--- src/rtl/sys_tick_fifo_pkg.sv ---
// Shared constants and types for the tick-rate FIFO slice.
// Default sizes and the operation decoder used by the FIFO core.
package sys_tick_fifo_pkg;

  localparam int WIDTH_DEF     = 8;
  localparam int DEPTH_DEF     = 8;
  localparam int DIV_WIDTH_DEF = 9;
  localparam int PTR_W         = $clog2(DEPTH_DEF);

  typedef enum logic [1:0] {
    OP_IDLE  = 2'b00,
    OP_WRITE = 2'b01,
    OP_READ  = 2'b10,
    OP_BOTH  = 2'b11
  } fifo_op_e;

  // Both qualifiers are already gated by tick, enable and flag state.
  function automatic fifo_op_e decode_op(input logic do_read, input logic do_write);
    fifo_op_e op;
    case ({do_read, do_write})
      2'b01:   op = OP_WRITE;
      2'b10:   op = OP_READ;
      2'b11:   op = OP_BOTH;
      default: op = OP_IDLE;
    endcase
    return op;
  endfunction

endpackage

--- src/rtl/sys_tick_fifo_if.sv ---
// Producer/consumer side of the tick-rate FIFO: requests, data and flags.
interface sys_tick_fifo_if #(
  parameter int WIDTH = 8
);
  logic             en;
  logic             read;
  logic             write;
  logic [WIDTH-1:0] data_in;
  logic [WIDTH-1:0] data_out;
  logic             empty;
  logic             full;

  modport master (
    output en, read, write, data_in,
    input  data_out, empty, full
  );

  modport slave (
    input  en, read, write, data_in,
    output data_out, empty, full
  );
endinterface

--- src/rtl/sys_tick_fifo_tick_divider.sv ---
// Programmable divider producing a registered one-clk enable pulse every N clocks.
module tick_divider #(
  parameter int DIV_WIDTH = 9
) (
  input  logic                 clk,
  input  logic                 reset_n,
  input  logic [DIV_WIDTH-1:0] clock_divider,
  output logic                 sys_tick
);

  logic [DIV_WIDTH-1:0] count;
  logic                 wrap;

  // Ratios of 0 and 1 both mean every cycle; a counter already past a newly
  // lowered ratio wraps on the next edge thanks to the >= compare.
  always_comb begin
    wrap = 1'b0;
    if (clock_divider <= DIV_WIDTH'(1)) begin
      wrap = 1'b1;
    end else if (count >= clock_divider - 1'b1) begin
      wrap = 1'b1;
    end
  end

  always_ff @(posedge clk or negedge reset_n) begin
    if (!reset_n) begin
      count    <= '0;
      sys_tick <= 1'b0;
    end else if (wrap) begin
      count    <= '0;
      sys_tick <= 1'b1;
    end else begin
      count    <= count + 1'b1;
      sys_tick <= 1'b0;
    end
  end

endmodule

--- src/rtl/sys_tick_fifo.sv ---
// Circular-buffer FIFO whose pushes and pops advance only on the divided tick.
module sys_tick_fifo
  import sys_tick_fifo_pkg::*;
#(
  parameter int WIDTH     = WIDTH_DEF,
  parameter int DEPTH     = DEPTH_DEF,
  parameter int DIV_WIDTH = DIV_WIDTH_DEF
) (
  input  logic                 clk,
  input  logic                 reset_n,
  input  logic [DIV_WIDTH-1:0] clock_divider,
  sys_tick_fifo_if.slave       bus,
  output logic                 sys_tick
);

  localparam int              PW         = $clog2(DEPTH);
  localparam logic [PW:0]     FULL_COUNT = (PW + 1)'(DEPTH);

  logic [WIDTH-1:0] mem [DEPTH];
  logic [PW-1:0]    wr_ptr;
  logic [PW-1:0]    rd_ptr;
  logic [PW:0]      count;
  logic [PW:0]      count_next;
  logic [WIDTH-1:0] data_q;
  logic             empty_q;
  logic             full_q;
  logic             do_read;
  logic             do_write;
  fifo_op_e         op;

  tick_divider #(
    .DIV_WIDTH (DIV_WIDTH)
  ) u_tick_divider (
    .clk           (clk),
    .reset_n       (reset_n),
    .clock_divider (clock_divider),
    .sys_tick      (sys_tick)
  );

  // A write into a full FIFO is allowed only when a pop frees the slot on
  // the same tick; a read while empty never bypasses the incoming word.
  always_comb begin
    do_read    = 1'b0;
    do_write   = 1'b0;
    count_next = count;
    if (sys_tick && bus.en) begin
      do_read  = bus.read && !empty_q;
      do_write = bus.write && (!full_q || do_read);
    end
    op = decode_op(do_read, do_write);
    case (op)
      OP_WRITE: count_next = count + 1'b1;
      OP_READ:  count_next = count - 1'b1;
      default:  count_next = count;
    endcase
  end

  always_ff @(posedge clk or negedge reset_n) begin
    if (!reset_n) begin
      wr_ptr  <= '0;
      rd_ptr  <= '0;
      count   <= '0;
      data_q  <= '0;
      empty_q <= 1'b1;
      full_q  <= 1'b0;
    end else begin
      if (do_write) begin
        wr_ptr <= wr_ptr + 1'b1;
      end
      if (do_read) begin
        rd_ptr <= rd_ptr + 1'b1;
        data_q <= mem[rd_ptr];
      end
      count   <= count_next;
      empty_q <= (count_next == '0);
      full_q  <= (count_next == FULL_COUNT);
    end
  end

  // Storage carries no reset; its contents are meaningless until written.
  always_ff @(posedge clk) begin
    if (do_write) begin
      mem[wr_ptr] <= bus.data_in;
    end
  end

  assign bus.data_out = data_q;
  assign bus.empty    = empty_q;
  assign bus.full     = full_q;

  count_in_range: assert property (@(posedge clk) disable iff (!reset_n)
    count <= FULL_COUNT);

  flags_exclusive: assert property (@(posedge clk) disable iff (!reset_n)
    !(empty_q && full_q));

endmodule

--- src/flat_wrapper.sv ---
// flat-port wrapper written by rule: the top's interface ports become plain ports
module sys_tick_fifo_flat import sys_tick_fifo_pkg::*;
#(
  parameter int WIDTH     = WIDTH_DEF,
  parameter int DEPTH     = DEPTH_DEF,
  parameter int DIV_WIDTH = DIV_WIDTH_DEF
)
  (clk, reset_n, clock_divider, sys_tick, bus_en, bus_read, bus_write, bus_data_in, bus_data_out, bus_empty, bus_full);
  sys_tick_fifo_if #(.WIDTH(WIDTH)) bus_i ();
  input  logic clk;
  input  logic reset_n;
  input  logic [DIV_WIDTH-1:0] clock_divider;
  output logic sys_tick;
  input wire logic [$bits(bus_i.en)-1:0] bus_en;
  input wire logic [$bits(bus_i.read)-1:0] bus_read;
  input wire logic [$bits(bus_i.write)-1:0] bus_write;
  input wire logic [$bits(bus_i.data_in)-1:0] bus_data_in;
  output wire logic [$bits(bus_i.data_out)-1:0] bus_data_out;
  output wire logic [$bits(bus_i.empty)-1:0] bus_empty;
  output wire logic [$bits(bus_i.full)-1:0] bus_full;
  assign bus_i.en = bus_en;
  assign bus_i.read = bus_read;
  assign bus_i.write = bus_write;
  assign bus_i.data_in = bus_data_in;
  assign bus_data_out = bus_i.data_out;
  assign bus_empty = bus_i.empty;
  assign bus_full = bus_i.full;
  sys_tick_fifo #(.WIDTH(WIDTH), .DEPTH(DEPTH), .DIV_WIDTH(DIV_WIDTH)) u_core (.clk(clk), .reset_n(reset_n), .clock_divider(clock_divider), .bus(bus_i), .sys_tick(sys_tick));
endmodule
--- config.mk ---
export PLATFORM = asap7
export DESIGN_NAME = sys_tick_fifo_flat
export DESIGN_NICKNAME = d
export VERILOG_FILES = /design/src/rtl/sys_tick_fifo_pkg.sv /design/src/rtl/sys_tick_fifo_if.sv /design/src/rtl/sys_tick_fifo_tick_divider.sv /design/src/rtl/sys_tick_fifo.sv /design/src/flat_wrapper.sv
export SDC_FILE = /design/constraint.sdc
export NUM_CORES = 1
export LEC_CHECK = 0
export BUFFER_PORTS_ARGS = -buffer_cell BUFx2_ASAP7_75t_R
export CAP_MARGIN = 20
export CORE_MARGIN = 1
export CORE_UTILIZATION = 30
export CORNER = BC
export CTS_BUF_LIST = BUFx8_ASAP7_75t_R
export CTS_CLUSTER_SIZE = 16
export DETAILED_ROUTE_END_ITERATION = 10
export SLEW_MARGIN = 20
export SYNTH_ARGS = -nofsm -noshare
export SYNTH_HDL_FRONTEND = slang
export SYNTH_SLANG_ARGS = --single-unit
--- constraint.sdc ---
# times in ps, capacitances in fF
create_clock -name clk -period 380 [get_ports clk]
set_clock_uncertainty 5 [all_clocks]
set_input_delay 57 -clock clk [delete_from_list [all_inputs] [get_ports clk]]
set_output_delay 57 -clock clk [all_outputs]
set_load 5 [all_outputs]
==> flow_summary.rst, run 1 <==
.. list-table::
   :header-rows: 1

   * - Metric
     - Value
   * - Run status
     - finished, final reports clean
   * - Total core area
     - 225 um2
   * - Multi-input gate area
     - 33.5 um2
   * - Vertical die dimension
     - 17.2 um
   * - Clock group share of total power
     - 0.181
   * - Total number of H-tree levels
     - 3
   * - Clk slew on worst S/H paths
     - 14 ps
   * - Pin count of the biggest net entering global routing
     - 50
   * - Initial core utilization
     - 0.308
   * - Number of sinks on the clock net
     - 94
   * - Worst voltage drop across the vdd grid
     - 4150 uV
   * - Fraction of power consumed by sequential logic
     - 0.440
   * - Maximum clock rate
     - 3390 MHz
   * - Root buffer cell
     - BUFx8_ASAP7_75t_R
   * - Post-synthesis cell count
     - 529
   * - Half-perimeter wire length of the detailed placement result
     - 887 um
   * - Flip-flop and latch count after synthesis
     - 94
   * - Switching power
     - 0.496 mW
   * - Number of global-route vias before repair
     - 4194
   * - Via total after detailed routing
     - 4600
   * - Endpoint type of the worst setup path
     - flip-flop
   * - Number of ports placed on the die boundary
     - 33
   * - Max Buffers Root-to-Sink
     - 2
   * - Final worst path period share
     - 0.776
   * - Number of maximum-capacitance violations
     - 0
   * - DR pass1 iterations
     - 2
   * - Pin slew with the least headroom to its limit
     - 115 ps
   * - Category of the most critical setup path
     - flip-flop to flip-flop
   * - Power density relative to cell area
     - 19200 nW/um2
   * - Worst min-delay path category
     - primary input to asynchronous set/reset pin
   * - Width of the chip
     - 17.2 um
   * - Wire length of the first global-routing pass
     - 2.05 mm
   * - CTS tree
     - built
   * - Fin cells
     - 685
   * - Most used flip-flop cell after synthesis
     - DFFHQNx1_ASAP7_75t_R
   * - Commonest cells after routing, fill and taps aside
     - 67 x INVx1_ASAP7_75t_R, 64 x DFFHQNx1_ASAP7_75t_R, 56 x NAND2x1_ASAP7_75t_R, 56 x AO21x1_ASAP7_75t_R, 51 x NOR2x1_ASAP7_75t_R
   * - Overall track demand over capacity in global routing
     - 0.0533
   * - Commonest non-fill, non-tap cell in the layout
     - INVx1_ASAP7_75t_R
   * - Number of antenna cells inserted
     - 0
   * - Launching element type of the critical path
     - flip-flop
   * - Number of core rows
     - 55
   * - Combinational group share of total power
     - 0.379
   * - Worst rel slew slack
     - 0.641
   * - Number of buffers created by CTS
     - 9
   * - Detailed Route Iter0 Violations
     - 70
   * - Combined area of all synthesized cells
     - 69.1 um2
   * - Overall power of the completed layout
     - 1.45 mW
   * - Internal portion of total power
     - 0.956 mW
   * - Distinct cell type count of the synthesized netlist
     - 35
   * - Part of the Yosys area used for sequential elements
     - 0.435
   * - Maximum net fanout on the critical path
     - 12
   * - Number of hold-repair buffers added at the cts stage
     - 0
   * - Shortest period the worst path allows
     - 295 ps
   * - Pre-CTS setup slack
     - 75.1 ps
   * - Final sum of negative setup slack
     - 0 ps
   * - DRC errors left
     - 0
   * - Post-layout util
     - 0.337
   * - Fraction of registers with async set/reset
     - 0.319
   * - Flip-flop and latch area
     - 30.0 um2
   * - Aggregate routed wire length
     - 1.26 mm
   * - GP Congestion
     - 0.522
   * - Leakage power total
     - 44.0 nW
   * - Floorplan die area
     - 295 um2
   * - Cells taking the most area after synthesis
     - DFFHQNx1_ASAP7_75t_R 27%, DFFASRHQNx1_ASAP7_75t_R 16%, AO21x1_ASAP7_75t_R 7.1%
   * - Number of buffers added for setup after CTS
     - 0
   * - M4 routed wirelength
     - 88 um
   * - Final Hold Vio Count
     - 0
   * - Share of the synthesized area in the top cell type
     - 0.270
   * - Instance count after placement with tap cells included
     - 669
   * - YS warnings
     - 1
   * - PortBufs
     - 32
   * - Worst-skew pair later-pin latency
     - 42 ps
   * - Switching fraction of total power
     - 0.342
   * - Min setup slack post-route
     - 85.1 ps
   * - Crit path arrival time
     - 320 ps
   * - Area grow syn2layout
     - 9.58%
   * - Count of final max-slew check failures
     - 0
   * - RSZ-0062 raised after global routing
     - false
   * - Sum of overflow across all layers after global routing
     - 0
   * - M2 wire length
     - 554 um
   * - Fraction of layout instances using a drive strength above 1
     - 0.263
   * - Total of fill cells in the finished design
     - 1042
   * - Worst EP required
     - 406 ps
   * - Number of nets with antenna violations after detailed routing
     - 0
   * - Worst r2r path cells
     - 11
   * - Count of nets after finishing
     - 594
   * - Wirelength per Cell
     - 1.84 um
   * - Avg Inst Size Synth
     - 0.131 um2
   * - Cell taking the most area after synthesis
     - DFFHQNx1_ASAP7_75t_R
   * - Final Setup Violations
     - 0
   * - Routed via count divided by cell count
     - 6.72
   * - Post-cts gate resize count
     - 0
   * - Routed M3 length
     - 602 um
==> worst paths after layout <==
check	from	to	slack [ps]
max in group asynchronous	reset_n	u_core.bus.empty	307
worst max register to register	u_core.u_tick_divider.sys_tick	u_core.bus.empty	85
min in group clk	bus_data_in[5]	u_core.mem[0][5]	31
worst min register to register	u_core.mem[1][6]	u_core.mem[1][6]	40
worst min-delay path	reset_n	u_core.bus.full	22
worst max-delay path	u_core.u_tick_divider.sys_tick	u_core.bus.empty	85
==> worst max-delay path, cell delays in order (launching register included) <==
cell and delay, ps:
DFFASRHQNx1_ASAP7_75t_R 46, INVx1_ASAP7_75t_R 17, AND4x1_ASAP7_75t_R 51, AND2x2_ASAP7_75t_R 33
FAx1_ASAP7_75t_R 17, INVx1_ASAP7_75t_R 13, FAx1_ASAP7_75t_R 18, INVx1_ASAP7_75t_R 9
AND2x2_ASAP7_75t_R 14, AO21x1_ASAP7_75t_R 12, XOR2x2_ASAP7_75t_R 28, OA21x2_ASAP7_75t_R 16
==> layer usage <==
metal	GRT usage	vias to the layer above	part of all wire
M5	0.0118	0	0.013
M1	-	1802	-
M7	0	-	0
M2	0.125	2576	0.44
M4	0.0173	17	0.070
M3	0.105	205	0.48
M6	0	0	0
==> sequential cells by signal, summed over array words and instances (netlist names) <==
name / flops
u_core.mem: 64
u_core.u_tick_divider.count: 9
u_core.bus.data_out: 8
u_core.count: 4
u_core.rd_ptr: 3
u_core.wr_ptr: 3
u_core.bus.empty: 1
u_core.bus.full: 1
u_core.u_tick_divider.sys_tick: 1
==> cells in the mapped netlist (2+ instances only) <==
| library cell | instances |
|---|---|
| FAx1_ASAP7_75t_R | 2 |
| AND4x1_ASAP7_75t_R | 4 |
| AND2x2_ASAP7_75t_R | 10 |
| NAND3x1_ASAP7_75t_R | 2 |
| OA22x2_ASAP7_75t_R | 2 |
| BUFx6f_ASAP7_75t_R | 2 |
| OR3x2_ASAP7_75t_R | 5 |
| AO22x1_ASAP7_75t_R | 2 |
| INVx1_ASAP7_75t_R | 66 |
| OR5x1_ASAP7_75t_R | 5 |
| BUFx2_ASAP7_75t_R | 25 |
| DFFHQNx1_ASAP7_75t_R | 64 |
| AND3x1_ASAP7_75t_R | 17 |
| OA211x2_ASAP7_75t_R | 35 |
| OR4x1_ASAP7_75t_R | 5 |
| XOR2x2_ASAP7_75t_R | 7 |
| AOI21x1_ASAP7_75t_R | 3 |
| AND5x1_ASAP7_75t_R | 2 |
| BUFx3_ASAP7_75t_R | 6 |
| AO21x1_ASAP7_75t_R | 56 |
| AND3x2_ASAP7_75t_R | 2 |
| NOR2x1_ASAP7_75t_R | 51 |
| NAND2x1_ASAP7_75t_R | 56 |
| OA21x2_ASAP7_75t_R | 28 |
| OAI21x1_ASAP7_75t_R | 6 |
| DFFASRHQNx1_ASAP7_75t_R | 30 |
| XNOR2x2_ASAP7_75t_R | 8 |
| OR3x1_ASAP7_75t_R | 21 |
==> final cells by class <==
class,instances,area share
multi-input combinational,335,0.442
inverter,66,0.0381
tie,30,0.0173
tap,110,0.0424
timing repair buffer,34,0.0339
clock inverter,6,0.00616
sequential,94,0.397
clock buffer,10,0.0231
==> per-stage QoR <==
| step | instance area, um2 | hold WS [ps] |
|---|---|---|
| after floorplan | 70.3 | 26.2 |
| after global placement | 73.5 | 39.5 |
| after detailed placement | 73.5 | 39.7 |
| after CTS | 75.7 | 24.1 |
| after global routing | 75.7 | 24.4 |
| final | 75.7 | 22.0 |
==> logic make-up after synthesis <==
family	Yosys count	synth area share
AOI/OAI and AO/OA	134	0.200
xor gates and xnor gates	15	0.0348
adders and majority gates	2	0.00591
buffers and inverters	99	0.0800
DFF	94	0.435
other	1	0.000633
and+or+nand+nor	184	0.244
==> power groups by stage <==
| stage | Clock [mW] | Sequential [mW] | Combinational [mW] |
|---|---|---|---|
| after global placement | 0 | 0.650 | 0.545 |
| final | 0.263 | 0.639 | 0.550 |
| after global routing | 0.278 | 0.646 | 0.577 |
| after floorplan | 0 | 0.621 | 0.515 |
| after detailed placement | 0 | 0.652 | 0.551 |
| after CTS | 0.268 | 0.640 | 0.552 |
(Power assumes the default switching activity.)
==> inputs of run 2 (changes only) <==
==> constraint.sdc (replaced) <==
# times in ps, capacitances in fF
create_clock -name clk -period 270 [get_ports clk]
set_clock_uncertainty 5 [all_clocks]
set_input_delay 40.5 -clock clk [delete_from_list [all_inputs] [get_ports clk]]
set_output_delay 40.5 -clock clk [all_outputs]
set_load 5 [all_outputs]
==> flow_summary.rst, run 2 (synthesis results as in run 1) <==
.. list-table::
   :header-rows: 1

   * - Metric
     - Value
   * - Count of nets after finishing
     - 603
   * - Total of fill cells in the finished design
     - 1083
   * - Half-perimeter wire length of the detailed placement result
     - 879 um
   * - Pin slew with the least headroom to its limit
     - 104 ps
   * - DR pass1 iterations
     - 3
   * - Maximum net fanout on the critical path
     - 4
   * - Commonest cells after routing, fill and taps aside
     - 67 x INVx1_ASAP7_75t_R, 64 x DFFHQNx1_ASAP7_75t_R, 56 x NAND2x1_ASAP7_75t_R, 56 x AO21x1_ASAP7_75t_R, 51 x NOR2x1_ASAP7_75t_R
   * - Worst-skew pair later-pin latency
     - 42 ps
   * - Worst rel slew slack
     - 0.677
   * - Number of global-route vias before repair
     - 4210
   * - DRC errors left
     - 0
   * - Number of hold-repair buffers added at the cts stage
     - 0
   * - Area post-placement
     - 74.3 um2
   * - Aggregate routed wire length
     - 1.25 mm
   * - Post-route standard cell area excluding fillers
     - 76.3 um2
   * - Power density relative to cell area
     - 26600 nW/um2
   * - Via total after detailed routing
     - 4538
   * - Pin count of the biggest net entering global routing
     - 65
   * - Width of the chip
     - 17.2 um
   * - Number of ports placed on the die boundary
     - 33
   * - Final Hold Vio Count
     - 0
   * - Sum of overflow across all layers after global routing
     - 0
   * - Routed via count divided by cell count
     - 6.55
   * - Post-cts gate resize count
     - 0
   * - Commonest non-fill, non-tap cell in the layout
     - INVx1_ASAP7_75t_R
   * - Final worst path period share
     - 0.948
   * - PortBufs
     - 32
   * - Final sum of negative setup slack
     - 0 ps
   * - Launching element type of the critical path
     - flip-flop
   * - Worst EP required
     - 295 ps
   * - Count of final max-slew check failures
     - 0
   * - Fraction of layout instances using a drive strength above 1
     - 0.273
   * - Clk slew on worst S/H paths
     - 14 ps
   * - Total core area
     - 225 um2
   * - Total number of H-tree levels
     - 3
   * - Max reg flops
     - 64
   * - Flop-to-flop setup slack
     - 14 ps
   * - Floorplan die area
     - 295 um2
   * - Leakage power total
     - 44.9 nW
   * - Top register by number of flip-flops
     - u_core.mem
   * - Initial core utilization
     - 0.308
   * - Endpoint type of the worst setup path
     - flip-flop
   * - Final Setup Violations
     - 0
   * - Number of maximum-capacitance violations
     - 0
   * - Number of antenna cells inserted
     - 0
   * - Wirelength per Cell
     - 1.80 um
   * - Max Buffers Root-to-Sink
     - 2
   * - Detailed Route Iter0 Violations
     - 89
   * - Crit path arrival time
     - 281 ps
   * - Wire length of the first global-routing pass
     - 2.01 mm
   * - Vertical die dimension
     - 17.2 um
   * - Number of core rows
     - 55
   * - RSZ-0062 raised after global routing
     - false
   * - Number of nets with antenna violations after detailed routing
     - 0
   * - Overall power of the completed layout
     - 2.03 mW
   * - CTS tree
     - built
   * - Category of the most critical setup path
     - flip-flop to flip-flop
   * - Overall track demand over capacity in global routing
     - 0.0520
   * - Worst voltage drop across the vdd grid
     - 7170 uV
   * - Maximum clock rate
     - 3910 MHz
   * - Number of sinks on the clock net
     - 94
   * - Pre-CTS setup slack
     - 15.1 ps
   * - Worst min-delay path category
     - primary input to asynchronous set/reset pin
   * - Shortest period the worst path allows
     - 256 ps
   * - Number of buffers created by CTS
     - 9
   * - Post-layout util
     - 0.340
   * - Min setup slack post-route
     - 14.0 ps
   * - GP Congestion
     - 0.521
   * - Area grow syn2layout
     - 10.5%
   * - Run status
     - finished, final reports clean
   * - Root buffer cell
     - BUFx8_ASAP7_75t_R
   * - Number of buffers added for setup after CTS
     - 0
==> run 2: cell types whose count changed in the layout (fill, tap and decap cells not counted), sizes merged <==
cell and change:
INV -1, BUF +9
==> run 2: final timing paths <==
path                                                start          endpoint  cells after the start
max                        u_core.u_tick_divider.sys_tick  u_core.bus.empty                     11
min                                               reset_n   u_core.count[3]                      1
max reg2reg                u_core.u_tick_divider.sys_tick  u_core.bus.empty                     11
min reg2reg                              u_core.mem[7][5]  u_core.mem[7][5]                      2
max in group asynchronous                         reset_n  u_core.bus.empty                      1
min in group clk                           bus_data_in[5]  u_core.mem[3][5]                      2
==> run 2: layout make-up <==
| type | instances | area (um2) | area share |
|---|---|---|---|
| Clock buffer | 10 | 1.75 | 0.0229 |
| Clock inverter | 5 | 0.335 | 0.00439 |
| Inverter | 66 | 2.89 | 0.0378 |
| Multi-Input combinational cell | 335 | 33.5 | 0.438 |
| Sequential cell | 94 | 30.0 | 0.393 |
| Tap cell | 110 | 3.21 | 0.0420 |
| Tie cell | 30 | 1.31 | 0.0172 |
| Timing Repair Buffer | 43 | 3.35 | 0.0439 |
==> run 2: metal layers <==
metal | global-route usage | vias to the layer above | wire, um
M7 | 0 | - | 0
M6 | 0 | 0 | 0
M5 | 0.0113 | 0 | 17
M4 | 0.0172 | 17 | 109
M3 | 0.0987 | 202 | 580
M2 | 0.127 | 2500 | 539
M1 | - | 1819 | -
==> run 2: per-stage QoR <==
| step | hold slack [ps] | cells |
|---|---|---|
| 3_5_place_dp | 39.8 | 678 |
| 6_report | 5.76 | 693 |
| 3_3_place_gp | 39.4 | 678 |
| 5_1_grt | 5.78 | 693 |
| 4_1_cts | 8.21 | 693 |
| 2_1_floorplan | 9.71 | 558 |
==> run 2: critical path, stage by stage, from the launching register on <==
cell and delay [ps]:
DFFASRHQNx1_ASAP7_75t_R 46, INVx1_ASAP7_75t_R 17, AND4x1_ASAP7_75t_R 26, AND2x2_ASAP7_75t_R 24
FAx1_ASAP7_75t_R 16, INVx1_ASAP7_75t_R 13, FAx1_ASAP7_75t_R 18, INVx1_ASAP7_75t_R 9
AND2x2_ASAP7_75t_R 14, AO21x1_ASAP7_75t_R 12, XOR2x2_ASAP7_75t_R 28, OA21x2_ASAP7_75t_R 16
==> run 2: power by group <==
group	internal (mW)	switching (mW)	total [mW]
sequential	0.757	0.121	0.877
clock	0.175	0.179	0.354
combinational	0.413	0.386	0.798
total	1.34	0.685	2.03
==> inputs of run 3 (changes only) <==
--- a/config.mk
+++ b/config.mk
@@ -13,6 +13,7 @@
 export CTS_BUF_LIST = BUFx8_ASAP7_75t_R
 export CTS_CLUSTER_SIZE = 16
 export DETAILED_ROUTE_END_ITERATION = 10
+export GPL_TIMING_DRIVEN = 0
 export SLEW_MARGIN = 20
 export SYNTH_ARGS = -nofsm -noshare
 export SYNTH_HDL_FRONTEND = slang
==> flow_summary.rst, run 3 (synthesis results as in run 1) <==
.. list-table::
   :header-rows: 1

   * - Metric
     - Value
   * - Run status
     - finished, final reports clean
   * - Fraction of layout instances using a drive strength above 1
     - 0.302
   * - Number of core rows
     - 55
   * - Via total after detailed routing
     - 4580
   * - Maximum net fanout on the critical path
     - 4
   * - Number of maximum-capacitance violations
     - 0
   * - Crit path arrival time
     - 285 ps
   * - Total core area
     - 225 um2
   * - Commonest cells after routing, fill and taps aside
     - 66 x INVx1_ASAP7_75t_R, 64 x DFFHQNx1_ASAP7_75t_R, 56 x NAND2x1_ASAP7_75t_R, 56 x AO21x1_ASAP7_75t_R, 55 x BUFx2_ASAP7_75t_R
   * - Category of the most critical setup path
     - flip-flop to flip-flop
   * - Routed via count divided by cell count
     - 6.41
   * - Launching element type of the critical path
     - flip-flop
   * - Pin count of the biggest net entering global routing
     - 31
   * - Final Hold Vio Count
     - 0
   * - Initial core utilization
     - 0.308
   * - Total number of H-tree levels
     - 3
   * - Aggregate routed wire length
     - 1.34 mm
   * - Count of final max-slew check failures
     - 0
   * - Detailed Route Iter0 Violations
     - 134
   * - Shortest period the worst path allows
     - 260 ps
   * - Width of the chip
     - 17.2 um
   * - Root buffer cell
     - BUFx8_ASAP7_75t_R
   * - Worst-skew pair later-pin latency
     - 43 ps
   * - Worst rel slew slack
     - 0.680
   * - Max Buffers Root-to-Sink
     - 2
   * - Final Setup Violations
     - 0
   * - Number of ports placed on the die boundary
     - 33
   * - Endpoint type of the worst setup path
     - flip-flop
   * - Wire length of the first global-routing pass
     - 2.12 mm
   * - Pin slew with the least headroom to its limit
     - 102 ps
   * - Number of nets with antenna violations after detailed routing
     - 0
   * - Number of sinks on the clock net
     - 94
   * - Most frequent CP cell
     - INVx1_ASAP7_75t_R
   * - Power density relative to cell area
     - 26700 nW/um2
   * - Final sum of negative setup slack
     - 0 ps
   * - Number of global-route vias before repair
     - 4242
   * - PortBufs
     - 30
   * - Crit path max-delay cell type
     - DFFASRHQNx1_ASAP7_75t_R
   * - Worst voltage drop across the vdd grid
     - 6450 uV
   * - Overall track demand over capacity in global routing
     - 0.0557
   * - Area grow syn2layout
     - 13.0%
   * - Commonest non-fill, non-tap cell in the layout
     - INVx1_ASAP7_75t_R
   * - GP Congestion
     - 0.575
   * - Vertical die dimension
     - 17.2 um
   * - Half-perimeter wire length of the detailed placement result
     - 1.01 mm
   * - Worst EP required
     - 295 ps
   * - Count of nets after finishing
     - 624
   * - Sum of overflow across all layers after global routing
     - 0
   * - Number of antenna cells inserted
     - 0
   * - DRC errors left
     - 0
   * - Overall power of the completed layout
     - 2.08 mW
   * - Floorplan die area
     - 295 um2
   * - Worst min-delay path category
     - primary input to asynchronous set/reset pin
   * - RSZ-0062 raised after global routing
     - false
   * - Final worst path period share
     - 0.962
   * - Maximum clock rate
     - 3850 MHz
   * - Number of hold-repair buffers added at the cts stage
     - 0
   * - Clk slew on worst S/H paths
     - 14 ps
   * - Number of buffers created by CTS
     - 9
   * - Top register by number of flip-flops
     - u_core.mem
   * - Crit path cell chain
     - INVx1, AND4x2, AND2x2, FAx1, INVx1, FAx1, INVx1, AND2x2, AO21x1, XOR2x2, OA21x2
   * - Post-layout util
     - 0.348
   * - Max reg flops
     - 64
   * - Leakage power total
     - 46.4 nW
   * - Wirelength per Cell
     - 1.87 um
   * - CTS tree
     - built
   * - DR pass1 iterations
     - 4
   * - Largest stage delay on the critical path
     - 44 ps
-- run 3: layer usage --
layer	routed length, um	track usage
M2	600	0.141
M3	610	0.102
M4	110	0.0206
M5	16	0.00990
M6	0	0
M7	0	0
-- run 3: worst paths after layout --
check	start	end	slack [ps]	depth (start not counted)
max reg2reg	u_core.u_tick_divider.sys_tick	u_core.bus.empty	10	11
min reg2reg	u_core.mem[1][1]	u_core.mem[1][1]	40	2
min	reset_n	u_core.bus.full	5	1
max in group asynchronous	reset_n	u_core.bus.empty	215	1
min in group clk	bus_data_in[5]	u_core.mem[2][5]	13	2
max	u_core.u_tick_divider.sys_tick	u_core.bus.empty	10	11
-- run 3: final cells by class --
cell class / count / area (um2)
Tie cell: 30 / 1.31
Sequential cell: 94 / 30.0
Timing Repair Buffer: 31 / 2.27
Fill cell: 1052 / 147
Clock buffer: 10 / 1.75
Clock inverter: 6 / 0.452
Tap cell: 110 / 3.21
Buffer: 33 / 2.64
Multi-Input combinational cell: 335 / 33.5
Inverter: 66 / 2.89
-- run 3: through the flow --
step,hold WS [ps],worst slack [ps],cells,instance area [um2]
2_1_floorplan,9.71,3.41,558,70.3
3_3_place_gp,40.2,8.17,698,75.7
3_5_place_dp,39.8,7.35,698,75.7
4_1_cts,6.91,5.23,714,77.9
5_1_grt,6.55,3.25,715,78.0
6_report,4.85,10.2,715,78.0
-- run 3: worst max-delay path: cells and delay by family, from the launching register on --
family,cells,cell delay [ps]
flip-flops,1,44
buffers and inverters,3,38
XOR/XNOR,1,28
adder cells (fa/ha/maj),2,34
AND/OR/NAND/NOR,3,70
AO/OA/AOI/OAI,2,28
-- run 3: timing repair --
action,CTS,global route
setup endpoints to repair,0,1
setup buffers,0,1
gates resized for setup,0,1
-- run 3: power breakdown --
group / total (mW) / switching, mW / internal [mW]
Sequential: 0.867 / 0.110 / 0.757
Combinational: 0.848 / 0.415 / 0.432
Clock: 0.369 / 0.190 / 0.179
